`src/rtl/scfifo_pkg.sv`:
```
// Shared types and helpers for the single-clock FIFO family.
package scfifo_pkg;

    typedef enum logic [1:0] {
        RAM_LAT_1 = 2'd1,
        RAM_LAT_2 = 2'd2
    } ram_lat_t;

    localparam int unsigned CNT_EXTRA_BITS = 1;
    localparam int unsigned PTR_FN_W       = 16;

    function automatic int unsigned cnt_width(input int unsigned log_depth);
        return log_depth + CNT_EXTRA_BITS;
    endfunction

    function automatic ram_lat_t to_ram_lat(input int unsigned lat);
        return (lat == 2) ? RAM_LAT_2 : RAM_LAT_1;
    endfunction

    // Pointers wrap at the configured capacity, which need not be a power of two.
    function automatic logic [PTR_FN_W-1:0] wrap_inc(input logic [PTR_FN_W-1:0] ptr,
                                                     input int unsigned num_words);
        return (ptr == PTR_FN_W'(num_words - 1)) ? '0 : ptr + PTR_FN_W'(1);
    endfunction

endpackage

```
`src/rtl/generic_m20k.sv`:
```
// Simple dual-port block RAM: one write port, one read port, optional output register.
module generic_m20k #(
    parameter int unsigned WIDTH           = 20,
    parameter int unsigned ADDR_W          = 5,
    parameter int unsigned NUM_WORDS       = 32,
    parameter int unsigned READ_OUTPUT_REG = 0,
    parameter string       FAMILY          = "Agilex"
) (
    input  logic              clk_i,
    input  logic              wren_i,
    input  logic [ADDR_W-1:0] waddr_i,
    input  logic [WIDTH-1:0]  wdata_i,
    input  logic              rden_i,
    input  logic [ADDR_W-1:0] raddr_i,
    output logic [WIDTH-1:0]  rdata_o
);

    logic [WIDTH-1:0] mem_q [NUM_WORDS];
    logic [WIDTH-1:0] rd_q;

    always_ff @(posedge clk_i) begin
        if (wren_i) mem_q[waddr_i] <= wdata_i;
    end

    always_ff @(posedge clk_i) begin
        if (rden_i) rd_q <= mem_q[raddr_i];
    end

    if (READ_OUTPUT_REG != 0) begin : g_oreg
        logic [WIDTH-1:0] oreg_q;
        always_ff @(posedge clk_i) oreg_q <= rd_q;
        assign rdata_o = oreg_q;
    end else begin : g_noreg
        assign rdata_o = rd_q;
    end

endmodule

```
`src/rtl/scfifo_sa_prefetch.sv`:
```
// Show-ahead output stage: output register plus skid buffer absorbing RAM read latency.
module scfifo_sa_prefetch
    import scfifo_pkg::*;
#(
    parameter int unsigned WIDTH       = 20,
    parameter int unsigned RAM_LATENCY = 1
) (
    input  logic             clk_i,
    input  logic             rst_n_i,
    input  logic             sclr_i,
    input  logic             ram_avail_i,
    input  logic [WIDTH-1:0] ram_data_i,
    input  logic             rd_ok_i,
    output logic             rd_issue_o,
    output logic [WIDTH-1:0] q_o,
    output logic             empty_o
);

    localparam int unsigned SKID = RAM_LATENCY;
    localparam int unsigned OCC_W = 3;

    logic [RAM_LATENCY-1:0] pend_q, pend_d;
    logic [WIDTH-1:0]       skid_q [SKID];
    logic [WIDTH-1:0]       skid_d [SKID];
    logic [1:0]             skid_cnt_q, skid_cnt_d;
    logic [WIDTH-1:0]       out_q, out_d;
    logic                   out_vld_q, out_vld_d;
    logic                   in_valid, take, push;
    logic [OCC_W-1:0]       occ;

    assign in_valid = pend_q[RAM_LATENCY-1];

    // Credit counts in-flight reads plus buffered words after this cycle's pop,
    // so a full-rate stream keeps issuing without bubbles or drops.
    assign occ = OCC_W'($countones(pend_q)) + OCC_W'(out_vld_q) + OCC_W'(skid_cnt_q)
               - OCC_W'(rd_ok_i);
    assign rd_issue_o = ram_avail_i & (occ < OCC_W'(RAM_LATENCY + 1));

    always_comb begin
        pend_d     = RAM_LATENCY'({pend_q, rd_issue_o});
        skid_d     = skid_q;
        skid_cnt_d = skid_cnt_q;
        out_d      = out_q;
        out_vld_d  = out_vld_q;
        take       = ~out_vld_q | rd_ok_i;
        push       = in_valid;
        if (take) begin
            if (skid_cnt_q != 2'd0) begin
                out_d     = skid_q[0];
                out_vld_d = 1'b1;
                for (int unsigned i = 0; i + 1 < SKID; i++) skid_d[i] = skid_q[i + 1];
                skid_cnt_d = skid_cnt_q - 2'd1;
            end else if (in_valid) begin
                out_d     = ram_data_i;
                out_vld_d = 1'b1;
                push      = 1'b0;
            end else begin
                out_vld_d = 1'b0;
            end
        end
        if (push) begin
            for (int unsigned i = 0; i < SKID; i++) begin
                if (2'(i) == skid_cnt_d) skid_d[i] = ram_data_i;
            end
            skid_cnt_d = skid_cnt_d + 2'd1;
        end
    end

    always_ff @(posedge clk_i or negedge rst_n_i) begin
        if (!rst_n_i) begin
            pend_q     <= '0;
            skid_cnt_q <= '0;
            out_q      <= '0;
            out_vld_q  <= 1'b0;
            for (int unsigned i = 0; i < SKID; i++) skid_q[i] <= '0;
        end else if (sclr_i) begin
            pend_q     <= '0;
            skid_cnt_q <= '0;
            out_q      <= '0;
            out_vld_q  <= 1'b0;
            for (int unsigned i = 0; i < SKID; i++) skid_q[i] <= '0;
        end else begin
            pend_q     <= pend_d;
            skid_cnt_q <= skid_cnt_d;
            out_q      <= out_d;
            out_vld_q  <= out_vld_d;
            skid_q     <= skid_d;
        end
    end

    assign q_o     = out_q;
    assign empty_o = ~out_vld_q;

endmodule

```
`src/rtl/scfifo_showahead.sv`:
```
// Single-clock show-ahead FIFO: q holds the head word whenever empty is low.
module scfifo_showahead
    import scfifo_pkg::*;
#(
    parameter int unsigned LOG_DEPTH               = 5,
    parameter int unsigned NUM_WORDS               = 2**LOG_DEPTH,
    parameter int unsigned WIDTH                   = 20,
    parameter int unsigned RAM_LATENCY             = 1,
    parameter int unsigned ALLOW_RWCYCLE_WHEN_FULL = 0,
    parameter string       FAMILY                  = "Agilex"
) (
    input  logic               clock,
    input  logic               aclr_n,
    input  logic               sclr,
    input  logic [WIDTH-1:0]   data,
    input  logic               wrreq,
    input  logic               rdreq,
    input  logic [LOG_DEPTH:0] af_thresh,
    input  logic [LOG_DEPTH:0] ae_thresh,
    output logic [WIDTH-1:0]   q,
    output logic [LOG_DEPTH:0] usedw,
    output logic               empty,
    output logic               full,
    output logic               almost_empty,
    output logic               almost_full,
    output logic               overflow,
    output logic               underflow
);

    localparam int unsigned CW  = cnt_width(LOG_DEPTH);
    localparam ram_lat_t    LAT = to_ram_lat(RAM_LATENCY);

    logic [LOG_DEPTH-1:0] wr_ptr_q, wr_ptr_d, rd_ptr_q, rd_ptr_d;
    logic [CW-1:0]        ram_cnt_q, ram_cnt_d, usedw_q, usedw_d;
    logic                 full_q, af_q, ae_q, ovf_q, unf_q;
    logic                 wr_ok, rd_ok, rd_issue;
    logic [WIDTH-1:0]     ram_rdata;

    assign rd_ok = rdreq & ~empty;
    assign wr_ok = wrreq & (~full_q | ((ALLOW_RWCYCLE_WHEN_FULL != 0) & rd_ok));

    always_comb begin
        wr_ptr_d  = wr_ok    ? LOG_DEPTH'(wrap_inc(PTR_FN_W'(wr_ptr_q), NUM_WORDS)) : wr_ptr_q;
        rd_ptr_d  = rd_issue ? LOG_DEPTH'(wrap_inc(PTR_FN_W'(rd_ptr_q), NUM_WORDS)) : rd_ptr_q;
        ram_cnt_d = ram_cnt_q + CW'(wr_ok) - CW'(rd_issue);
        usedw_d   = usedw_q + CW'(wr_ok) - CW'(rd_ok);
    end

    always_ff @(posedge clock or negedge aclr_n) begin
        if (!aclr_n) begin
            wr_ptr_q  <= '0;
            rd_ptr_q  <= '0;
            ram_cnt_q <= '0;
            usedw_q   <= '0;
            full_q    <= 1'b0;
            af_q      <= 1'b0;
            ae_q      <= 1'b1;
            ovf_q     <= 1'b0;
            unf_q     <= 1'b0;
        end else if (sclr) begin
            wr_ptr_q  <= '0;
            rd_ptr_q  <= '0;
            ram_cnt_q <= '0;
            usedw_q   <= '0;
            full_q    <= 1'b0;
            af_q      <= 1'b0;
            ae_q      <= 1'b1;
            ovf_q     <= 1'b0;
            unf_q     <= 1'b0;
        end else begin
            wr_ptr_q  <= wr_ptr_d;
            rd_ptr_q  <= rd_ptr_d;
            ram_cnt_q <= ram_cnt_d;
            usedw_q   <= usedw_d;
            full_q    <= (usedw_d == CW'(NUM_WORDS));
            af_q      <= (usedw_d >= af_thresh);
            ae_q      <= (usedw_d < ae_thresh);
            ovf_q     <= ovf_q | (wrreq & ~wr_ok);
            unf_q     <= unf_q | (rdreq & ~rd_ok);
        end
    end

    generic_m20k #(
        .WIDTH          (WIDTH),
        .ADDR_W         (LOG_DEPTH),
        .NUM_WORDS      (NUM_WORDS),
        .READ_OUTPUT_REG((LAT == RAM_LAT_2) ? 1 : 0),
        .FAMILY         (FAMILY)
    ) u_ram (
        .clk_i  (clock),
        .wren_i (wr_ok),
        .waddr_i(wr_ptr_q),
        .wdata_i(data),
        .rden_i (rd_issue),
        .raddr_i(rd_ptr_q),
        .rdata_o(ram_rdata)
    );

    scfifo_sa_prefetch #(
        .WIDTH      (WIDTH),
        .RAM_LATENCY(RAM_LATENCY)
    ) u_prefetch (
        .clk_i      (clock),
        .rst_n_i    (aclr_n),
        .sclr_i     (sclr),
        .ram_avail_i(ram_cnt_q != '0),
        .ram_data_i (ram_rdata),
        .rd_ok_i    (rd_ok),
        .rd_issue_o (rd_issue),
        .q_o        (q),
        .empty_o    (empty)
    );

    assign usedw        = usedw_q;
    assign full         = full_q;
    assign almost_full  = af_q;
    assign almost_empty = ae_q;
    assign overflow     = ovf_q;
    assign underflow    = unf_q;

endmodule
```
`config.mk`:
```
export PLATFORM = ihp-sg13g2
export DESIGN_NAME = scfifo_showahead
export DESIGN_NICKNAME = d
export VERILOG_FILES = /design/src/rtl/scfifo_pkg.sv /design/src/rtl/generic_m20k.sv /design/src/rtl/scfifo_sa_prefetch.sv /design/src/rtl/scfifo_showahead.sv
export SDC_FILE = /design/constraint.sdc
export NUM_CORES = 1
export LEC_CHECK = 0
export BUFFER_PORTS_ARGS = -buffer_cell sg13g2_buf_2
export CAP_MARGIN = 20
export CORE_ASPECT_RATIO = 0.6
export CORE_MARGIN = 30
export CORE_UTILIZATION = 54
export CTS_CLUSTER_DIAMETER = 50
export DETAILED_ROUTE_END_ITERATION = 8
export PLACE_DENSITY_LB_ADDON = 0.05
export SLEW_MARGIN = 20
export SYNTH_ARGS = -nofsm -noshare
export SYNTH_HDL_FRONTEND = slang
export SYNTH_SLANG_ARGS = --single-unit
```
`constraint.sdc`:
```
create_clock -name clock -period 3.5 [get_ports clock]
set_clock_uncertainty 0.2 [all_clocks]
set_input_delay 0.175 -clock clock [delete_from_list [all_inputs] [get_ports clock]]
set_output_delay 0.175 -clock clock [all_outputs]
set_load 0.005 [all_outputs]
```
==> results of run 1 <==
==> metrics by stage <==
stage	setup WS [ns]	power, mW	cell area [µm²]	std cells	util
floorplan	1.99	16.0	66600	2970	-
global placement	0.946	16.9	67100	3068	0.590
detailed placement	0.898	17.0	67100	3068	0.590
CTS	0.911	25.2	73800	3257	0.648
global route	0.739	25.8	73800	3257	0.648
finish	0.876	25.1	73800	3257	0.648
==> worst max-delay path: stages <==
cell and delay, ns:
dlygate4sd3_1 0.35, buf_2 0.09, nor2b_2 0.23, nand4_1 0.41, nor3_1 0.82, buf_2 0.37
mux2_1 0.20
==> synth_stat cells, types with 4 or more instances <==
cell type    n  area share
nor3_1      31      0.0045
xnor2_1     15      0.0035
mux4_1     196        0.12
buf_8        5      0.0019
a21o_1       6      0.0012
buf_4       31      0.0073
mux2_1     664        0.19
dfrbpq_1   731        0.58
nor4_1       5     0.00088
xor2_1      10      0.0023
nand2b_1    12      0.0018
and4_1       4     0.00094
o21ai_1     34      0.0050
nor2b_1     24      0.0035
a221oi_1     6      0.0014
and2_1       8      0.0012
or2_1        6     0.00088
buf_1      136       0.016
nor2_1     106       0.012
a21oi_1     61      0.0089
nand4_1      4     0.00070
inv_1       11     0.00097
nand2_1     77      0.0090
buf_2       95       0.014
or4_1        4     0.00094
nand3_1      7      0.0010
==> flip-flops by register name, indices dropped and copies added (netlist names) <==
register	flops
almost_empty	1
almost_full	1
full	1
overflow	1
ram_cnt_q	6
rd_ptr_q	5
u_prefetch.in_valid	1
u_prefetch.out_vld_q	1
u_prefetch.q_o	20
u_prefetch.skid_cnt_q	2
u_prefetch.skid_q	20
u_ram.mem_q	640
u_ram.rdata_o	20
underflow	1
usedw	6
wr_ptr_q	5
==> routing by layer <==
layer,up-vias,GRT usage,routed length (µm)
Metal1,10332,-,-
Metal2,9197,0.189,53600
Metal3,134,0.185,62700
Metal4,4,0.000105,707
Metal5,-,0,23
==> worst min path at each step <==
stage / endpoint / slack, ns / cells after the start
2_1_floorplan: almost_empty / 0.07 / 0
3_3_place_gp: underflow / 0.08 / 2
3_5_place_dp: underflow / 0.08 / 2
4_1_cts: underflow / 0.08 / 2
5_1_grt: underflow / 0.10 / 2
6_report: underflow / 0.08 / 2
==> cell families (layout without fill, tap and decap cells) <==
logic type	Yosys count	count (layout)	synth area share
DFF	731	731	0.579
buffers and inverters	279	566	0.0402
and+or+nand+nor	304	304	0.0417
AOI/OAI and AO/OA	110	110	0.0171
other	1	660	0.000117
xor gates and xnor gates	25	25	0.00587
muxes	861	861	0.316
==> final cells by class <==
| type | instances | area [µm²] | share of cell area |
|---|---|---|---|
| flip-flops and latches | 731 | 35800 | 0.485 |
| multi-input cells | 1300 | 23500 | 0.319 |
| clock buffers | 134 | 6010 | 0.0815 |
| tie cells | 660 | 4790 | 0.0649 |
| repair buffers | 394 | 3400 | 0.0461 |
| clock inverters | 26 | 171 | 0.00231 |
| inverters | 12 | 67.1 | 0.000910 |
==> power groups by stage <==
stage               combinational (mW)  clock [mW]  sequential [mW]
floorplan                         3.38           0             12.6
global placement                  4.20           0             12.7
detailed placement                4.24           0             12.8
CTS                               4.29        8.23             12.7
global route                      4.56        8.54             12.7
finish                            4.25        8.20             12.7
==> out/metrics.csv, run 1 <==
metric,value,unit
status,"finished, violations left",
failing checks,fanout limit,
Max clock buf depth,3,
Final Hold Viols,0,
pin slew with the least headroom to its limit,0.963,ns
unrepaired setup endpoints after global routing,no,
total leakage power,3040,nW
row count,69,
Ys Warns,1,
FMAX,381,MHz
Tmin final,2.62,ns
Final Max Slew Viols,0,
worst hold slack,0.0800,ns
Area Overhead vs Synth,19.3,%
post-DP HPWL,87400,µm
Die Y-Extent,322,µm
# H-tree levels,4,
Die Span X,497,µm
Via Count,19667,
CTS tree,done,
R2R Setup Slk,0.97,ns
Root Buffer,buf_16,
Die ar.,160000,µm²
max-fanout violation count,1,
Worst-Skew Late Latency,0.35,ns
largest net degree at the start of global routing,17,
Setup-failing EPs final,0,
DR DRC count,0,
Core Footprint,114000,µm²
CP Class,primary input to flip-flop,
routed wire length,117000,µm
IO Port Bufs,68,
PD cells,340,nW/µm²
Mapped Cells,2311,
vias per std cell,6.04,
number of gates resized after cts,0,
Post-CTS Repair Setup Buffers,0,
Max-slew headroom,0.616,
initial antenna violation count,0,
Overall Global Routing Usage,0.0937,
filler instances,4973,
post-layout net count,3252,
Comb power frac,0.169,
hold_sp,underflow,
syn avg cell area,26.8,µm²
drt first-iter violations,661,
Post-Syn Area,61800,µm²
gp weighted congestion,0.484,
Initial Utilization,0.543,
DRT antenna net count,0,
most frequent cells in the layout,"731 x dfrbpq_1, 664 x mux2_1, 660 x tiehi, 252 x buf_1, 196 x mux4_1",
Clk network pwr share,0.326,
Sink Count,731,
vias in the first global route,22144,
Netlist cell types,39,
CP startpoint,wrreq,
Reg power frac,0.504,
io pins,69,
internal power,20.3,mW
DRT Pass-1 Iters,4,
ANT cells,0,
Final Cycle Share,0.750,
cts hold-fix bufs,29,
CP Launch Type,primary input,
WP data required,3.52,ns
worst hold path type,flip-flop to flip-flop,
routed wirelength normalized by instance count,36.0,µm
CP Max Fanout,8,
main flop type after synthesis,dfrbpq_1,
first-pass GRT wire length,173000,µm
Setup crit end kind,flip-flop,
TAP cells,0,
Worst VDD drop,4970,µV
setup TNS,0,ns
P_sw,4.78,mW
share of cells above drive strength 1,0.0832,
register area share after synthesis,0.579,
sw frac,0.190,
Reg-to-Reg End,u_ram.mem_q[6][7],
"most common cell after layout, fill and taps aside",dfrbpq_1,
Reg-to-Reg Start,full,
Worst setup endpoint,u_ram.mem_q[7][19],
Worst Path Arrival,2.65,ns
FF-to-FF path depth,6,
max-cap viol count,0,
number of synthesized register bits,731,
clock-pin slew on the worst setup and hold paths,0.02,ns
Num CTS Buffers,116,
Congestion Overflow GR,0,
Note: power is estimated with default switching activity, not from simulation.
==> run 2: changes to the inputs <==
ABC_AREA = 1   (was unset)
clock period = 2.72 ns   (was 3.5 ns; I/O delays follow)
==> run 2 against run 1 <==
Effect of this change:
- the flow still finishes with violations (fanout limit)
- clock power is 32% higher
- design area is 2.7% higher
- register-to-register slack worse by 0.59 ns
- worst hold slack better by 0.0042 ns
- via count is 48% higher
- routed wire length is 24% higher
- power is 29% higher
- worst setup slack worse by 0.53 ns
- flip-flop and latch count stayed put
- area after synthesis is 1.3% higher
- die area is 1.1% higher
- sequential power is 26% higher
- critical endpoint is now u_ram.mem_q[9][14]
- largest power group unchanged
==> out/metrics.csv, run 2 <==
metric,value,unit,change
CP Class,primary input to flip-flop,,
Max clock buf depth,3,,unchanged
"Cell Area, Placed",69100,µm²,+2.9%
Worst-Skew Late Latency,0.35,ns,about the same
status,"finished, violations left",,
Worst VDD drop,12000,µV,+140%
Area Overhead vs Synth,21.0,%,
routed wire length,146000,µm,+24%
Worst Path Arrival,2.38,ns,-0.27 ns
register area share after synthesis,0.572,,-0.00716
unrepaired setup endpoints after global routing,no,,
failing checks,fanout limit,,
Total Power,32.4,mW,+29%
most frequent cell after synthesis,nand2_1,,
CP Max Fanout,8,,unchanged
Max-slew headroom,0.799,,+0.183
most frequent cells in the layout,"846 x nand2_1, 743 x o21ai_1, 731 x dfrbpq_1, 660 x tiehi, 478 x buf_1",,
Metal3 global-route usage,0.225,,+0.0405
Num CTS Buffers,117,,+0.86%
vias in the first global route,30065,,+36%
Post-Syn Area,62600,µm²,+1.3%
max reg flops,640,,unchanged
setup TNS,0,ns,unchanged
routed wirelength normalized by instance count,29.3,µm,-18%
Mapped Cells,3889,,+68%
vias per std cell,5.84,,-3.3%
busiest grt layer,Metal2,,
ANT cells,0,,unchanged
CP Launch Type,primary input,,
hold_sp,data[15],,
initial antenna violation count,0,,unchanged
max-cap viol count,0,,unchanged
CTS tree,done,,
post-layout net count,4965,,+53%
Ys Warns,1,,unchanged
dpl ws,0.309,ns,-0.589 ns
Netlist cell types,31,,-21%
syn avg cell area,16.1,µm²,-40%
Final Cycle Share,0.871,,
TAP cells,0,,unchanged
Reg-to-Reg Start,full,,
DRT Pass-1 Iters,5,,+1
max-fanout violation count,1,,unchanged
largest area contributor in the netlist,dfrbpq_1,,
clock-pin slew on the worst setup and hold paths,0.02,ns,about the same
share of cells above drive strength 1,0.0640,,-0.0192
Area contributors post-synth,"dfrbpq_1 57%, o21ai_1 11%, nand2_1 9.8%",,
Final Hold Viols,0,,unchanged
Metal4 usage,0.00182,,+0.00172
CP startpoint,wrreq,,
cell count after placement,4781,,+56%
Die ar.,162000,µm²,+1.1%
Reg power frac,0.494,,-0.010
Top reg by flops,u_ram.mem_q,,
Final Max Slew Viols,0,,unchanged
worst hold path type,primary input to flip-flop,,
total leakage power,2860,nW,-6.0%
# H-tree levels,4,,unchanged
DR DRC count,0,,unchanged
Congestion Overflow GR,0,,unchanged
Setup crit end kind,flip-flop,,
number of gates resized after cts,0,,unchanged
Clk network pwr share,0.332,,+0.006
"most common cell after layout, fill and taps aside",nand2_1,,
worst hold slack,0.0842,ns,+0.00417 ns
Die Y-Extent,324,µm,+0.51%
Core Footprint,115000,µm²,+0.66%
Setup-failing EPs final,0,,unchanged
Die Span X,500,µm,+0.55%
main flop type after synthesis,dfrbpq_1,,
DRT antenna net count,0,,unchanged
sw frac,0.235,,+0.0448
Synth top area share,0.572,,-0.00716
leading cell types by count after synthesis,"846 x nand2_1, 743 x o21ai_1, 731 x dfrbpq_1",,
drt first-iter violations,1504,,+130%
Final Non-Filler Cells,4969,,+53%
post-layout util,0.661,,+0.0131
Final Cell Area,75800,µm²,+2.7%
IO Port Bufs,68,,unchanged
gp weighted congestion,0.477,,-1.4%
Via Count,29012,,+48%
row count,69,,unchanged
number of synthesized register bits,731,,unchanged
io pins,69,,unchanged
PD cells,428,nW/µm²,+26%
Metal2 GRT Util,0.231,,+0.0417
Root Buffer,buf_16,,
WP data required,2.73,ns,-0.79 ns
Sink Count,731,,unchanged
Overall Global Routing Usage,0.115,,+0.0210
Initial Utilization,0.547,,+0.00322
Tmin final,2.37,ns,
pin slew with the least headroom to its limit,0.503,ns,-0.460 ns
largest net degree at the start of global routing,17,,unchanged
P_sw,7.61,mW,+59%
internal power,24.8,mW,+22%
Comb power frac,0.174,,+0.005
worst setup slack after layout,0.351,ns,-0.525 ns
first-pass GRT wire length,216000,µm,+25%
FMAX,422,MHz,
post-DP HPWL,112000,µm,+28%
==> run 2: changes by cell type after synthesis, sizes merged, moves of 21 or more <==
cell	before	now
a21oi	61	136
nor2	107	68
nand2b	12	302
nand2	78	863
a22oi	3	74
nor2b	25	4
mux4	196	0
o21ai	34	743
inv	12	100
buf	267	381
nand3	7	424
mux2	665	2
==> run 2: path summary, 6_finish.rpt <==
kind | end | cells after the start | slack (ns)
min in group asynchronous | u_prefetch.q_o[7] | 2 | 0.19
worst min register to register | u_prefetch.q_o[15] | 2 | 0.09
worst min-delay path | u_ram.mem_q[28][15] | 3 | 0.08
worst max register to register | u_ram.mem_q[9][14] | 7 | 0.38
worst max-delay path | u_ram.mem_q[9][14] | 10 | 0.35
max in group asynchronous | almost_full | 5 | 1.40
==> run 2: layout make-up <==
type	instances	area [µm²]
multi-input combinational	2676	23000
clock buffer	137	6110
tie	660	4790
sequential	731	35800
clock inverter	23	154
inverter	100	561
timing repair buffer	642	5360
fill	5660	38800
==> run 2: per-layer routing <==
layer / vias to the layer above / wire (µm) / part of all wire
Metal2: 13403 / 64100 / 0.44
Metal4: 18 / 3790 / 0.026
Metal5: - / 302 / 0.0021
Metal1: 15021 / - / -
Metal3: 570 / 77500 / 0.53
==> run 2: worst max-delay path, cell delays in order <==
cell           delay [ns]
dlygate4sd3_1        0.34
buf_2                0.09
inv_1                0.04
nor2_2               0.13
nand2_1              0.14
nor2_1               0.42
nand2_1              0.57
buf_4                0.22
buf_1                0.15
o21ai_1              0.12
==> run 2: logic make-up after synthesis <==
kind of cell,count (synthesis),synth area share
buffers and inverters,481,0.0607
other,1,0.000116
DFF,731,0.572
muxes,2,0.000580
xor gates and xnor gates,9,0.00209
and+or+nand+nor,1696,0.221
AOI/OAI and AO/OA,969,0.144
==> run 2: timing repair <==
item / in CTS / in global routing
hold endpoints to repair: 128 / 0
hold buffers: 28 / 0
setup buffers: 0 / 0
==> run 2: power by group through the flow <==
stage	sequential [mW]	combinational (mW)	clock, mW
6_report	16.0	5.64	10.8
3_5_place_dp	16.1	5.49	0
5_1_grt	16.1	6.28	11.1
4_1_cts	16.0	5.57	10.7
2_1_floorplan	16.0	3.58	0
3_3_place_gp	16.1	5.44	0
==> run 3: changes to the inputs <==
SYNTH_HIERARCHICAL = 1   (was unset)
==> run 3 against run 2 <==
Effect of this change:
- the run still ends with fanout limit unresolved
- fmax grew 1.5%
- combinational power rose by 9.8%
- first-iteration DRC count decreased by 14%
- cell count up 9.2%
- register-to-register slack about the same
- die area rose by 9.1%
- routed wire length rose by 2.6%
- power is 3.1% higher
- design area rose by 5.1%
- clock-buffer cell count up 8
- highest routed layer unchanged
==> out/metrics.csv, run 3 <==
metric,value,unit,change
gp weighted congestion,0.456,,-4.4%
worst path bufs/invs,2,,-3
CP Launch Type,flip-flop,,
max-cap viol count,0,,unchanged
largest net degree at the start of global routing,17,,unchanged
Mapped Cells,4302,,+11%
Top reg by flops,u_ram/mem_q,,
Total Power,33.4,mW,+3.1%
max reg flops,640,,unchanged
# H-tree levels,4,,unchanged
failing checks,fanout limit,,
cell count after placement,5214,,+9.1%
Routed Metal3 length,77000,µm,-0.65%
Worst Path Arrival,2.36,ns,-0.02 ns
max-fanout violation count,1,,unchanged
WP data required,2.75,ns,+0.02 ns
Via Count,30563,,+5.3%
unrepaired setup endpoints after global routing,no,,
Overall Global Routing Usage,0.108,,-0.00719
drt first-iter violations,1294,,-14%
"most common cell after layout, fill and taps aside",nand2_1,,
Setup crit end kind,flip-flop,,
Die ar.,176000,µm²,+9.1%
number of gates resized after cts,0,,unchanged
setup TNS,0,ns,unchanged
worst hold path type,flip-flop to flip-flop,,
Post-Syn Area,69300,µm²,+11%
Area Overhead vs Synth,14.9,%,
Setup-failing EPs final,0,,unchanged
largest area contributor in the netlist,dfrbpq_1,,
CP Cell Sequence,inv_1 -> nor2_2 -> nand3_1 -> nand2_2 -> nand3_1 -> o21ai_1 -> xnor2_1 -> nor2_1 -> a21oi_1 -> a21oi_1 -> dlygate4sd3_1,,
Core Footprint,128000,µm²,+11%
TAP cells,0,,unchanged
Worst VDD drop,13500,µV,+13%
leading cell types by count after synthesis,"1046 x nand2_1, 731 x dfrbpq_1, 696 x o21ai_1",,
DR DRC count,0,,unchanged
Initial Utilization,0.544,,-0.00298
DR WL Metal4,3290,µm,-13%
Metal2 wire length,69100,µm,+7.8%
vias per std cell,5.63,,-3.5%
FMAX,429,MHz,+1.5%
pin slew with the least headroom to its limit,0.583,ns,+0.0798 ns
Final Cycle Share,0.858,,-0.0130
vias in the first global route,31552,,+4.9%
initial antenna violation count,0,,unchanged
Tmin final,2.33,ns,-0.0354 ns
post-layout net count,5404,,+8.8%
Final Non-Filler Cells,5424,,+9.2%
Final Hold Viols,0,,unchanged
Num CTS Buffers,124,,+6.0%
most frequent cells in the layout,"1046 x nand2_1, 731 x dfrbpq_1, 696 x o21ai_1, 660 x tiehi, 503 x buf_1",,
filler instances,6686,,+18%
Worst-Skew Late Latency,0.35,ns,about the same
Max-slew headroom,0.768,,-0.0318
number of synthesized register bits,731,,unchanged
IO Port Bufs,68,,unchanged
register area share after synthesis,0.516,,-0.0555
CP Max Fanout,6,,-2
Area contributors post-synth,"dfrbpq_1 52%, nand2_1 11%, o21ai_1 9.1%",,
routed wirelength normalized by instance count,27.6,µm,-6.0%
cts hold-fix bufs,27,,-3.6%
io pins,69,,unchanged
CTS tree,done,,
first-pass GRT wire length,223000,µm,+3.1%
Die Span X,523,µm,+4.6%
routed wire length,149000,µm,+2.6%
DRT Pass-1 Iters,5,,unchanged
Root Buffer,buf_16,,
post-DP HPWL,115000,µm,+2.5%
CP top delay family,simple AND/OR/NAND/NOR gates,,
Max clock buf depth,3,,unchanged
Synth top area share,0.516,,-0.0555
PD cells,419,nW/µm²,-1.9%
Sink Count,731,,unchanged
main flop type after synthesis,dfrbpq_1,,
Final Max Slew Viols,0,,unchanged
worst hold slack,0.0811,ns,-0.00314 ns
ANT cells,0,,unchanged
Die Y-Extent,338,µm,+4.3%
syn avg cell area,16.1,µm²,+0.11%
total leakage power,3420,nW,+20%
DRT antenna net count,0,,unchanged
slowest cell on the critical path,dlygate4sd3_1,,
Congestion Overflow GR,0,,unchanged
Post-CTS Repair Setup Buffers,0,,unchanged
most frequent cell after synthesis,nand2_1,,
CP Class,flip-flop to flip-flop,,
clock-pin slew on the worst setup and hold paths,0.03,ns,about the same
share of cells above drive strength 1,0.0852,,+0.0212
status,"finished, violations left",,
row count,73,,+5.8%
Ys Warns,5,,+4
Netlist cell types,32,,+3.2%
slowest cell delay on critical path,0.38,ns,-0.19 ns
run 3: cell count changes after synthesis, sizes merged, moves of 7 or more:
cell | before | now
buf | 381 | 389
nand2b | 302 | 283
nor3 | 21 | 31
nand2 | 863 | 1088
a221oi | 12 | 0
inv | 100 | 196
and2 | 8 | 1
o21ai | 743 | 696
nor2 | 68 | 188
a21oi | 136 | 76
nand3b | 0 | 107
a22oi | 74 | 0
nand3 | 424 | 488
run 3: per-layer routing:
| layer | track usage | share of wire | vias up |
|---|---|---|---|
| Metal5 | 0 | 0.00096 | - |
| Metal4 | 0.000545 | 0.022 | 10 |
| Metal3 | 0.206 | 0.51 | 464 |
| Metal2 | 0.225 | 0.46 | 13979 |
| Metal1 | - | - | 16110 |
run 3: report_power, final:
group,internal [mW],switching (mW)
registers,15.8,0.425
clock network,7.42,3.60
logic,2.21,3.97
run 3: final cells by class:
| type | count | area [µm²] | area share |
|---|---|---|---|
| timing repair buffer | 669 | 5470 | 0.0686 |
| multi-input combinational | 2985 | 25900 | 0.325 |
| tie | 660 | 4790 | 0.0601 |
| sequential | 731 | 35800 | 0.450 |
| inverter | 196 | 1120 | 0.0141 |
| clock buffer | 145 | 6270 | 0.0787 |
| clock inverter | 38 | 270 | 0.00339 |
run 3: worst min-delay path: stages (launching register included):
cell,delay [ns]
dfrbpq_1,0.17
a21oi_1,0.05
nor2_1,0.03
run 3: per-stage QoR:
stage | setup slack (ns) | util | area, µm²
6_report | 0.386 | 0.625 | 79700
5_1_grt | 0.0845 | 0.625 | 79700
4_1_cts | 0.391 | 0.625 | 79700
3_5_place_dp | 0.411 | 0.570 | 72700
3_3_place_gp | 0.456 | 0.570 | 72700
2_1_floorplan | 0.771 | - | 74100
run 3: final timing paths:
path	from	end	slack [ns]	depth (start not counted)
worst max-delay path	u_prefetch/out_vld_q	almost_full	0.39	11
worst min-delay path	overflow	overflow	0.08	2
worst max register to register	u_prefetch/out_vld_q	almost_full	0.39	11
worst min register to register	overflow	overflow	0.08	2
max in group asynchronous	aclr_n	usedw[5]	1.46	4
min in group asynchronous	aclr_n	u_prefetch/skid_q[12]	0.23	2
run 3: kinds of logic after synthesis:
family,share of synthesized area
flops,0.516
compound gates,0.105
other cells,0.000105
buf+inv,0.110
simple gates,0.267
xor+xnor,0.00251
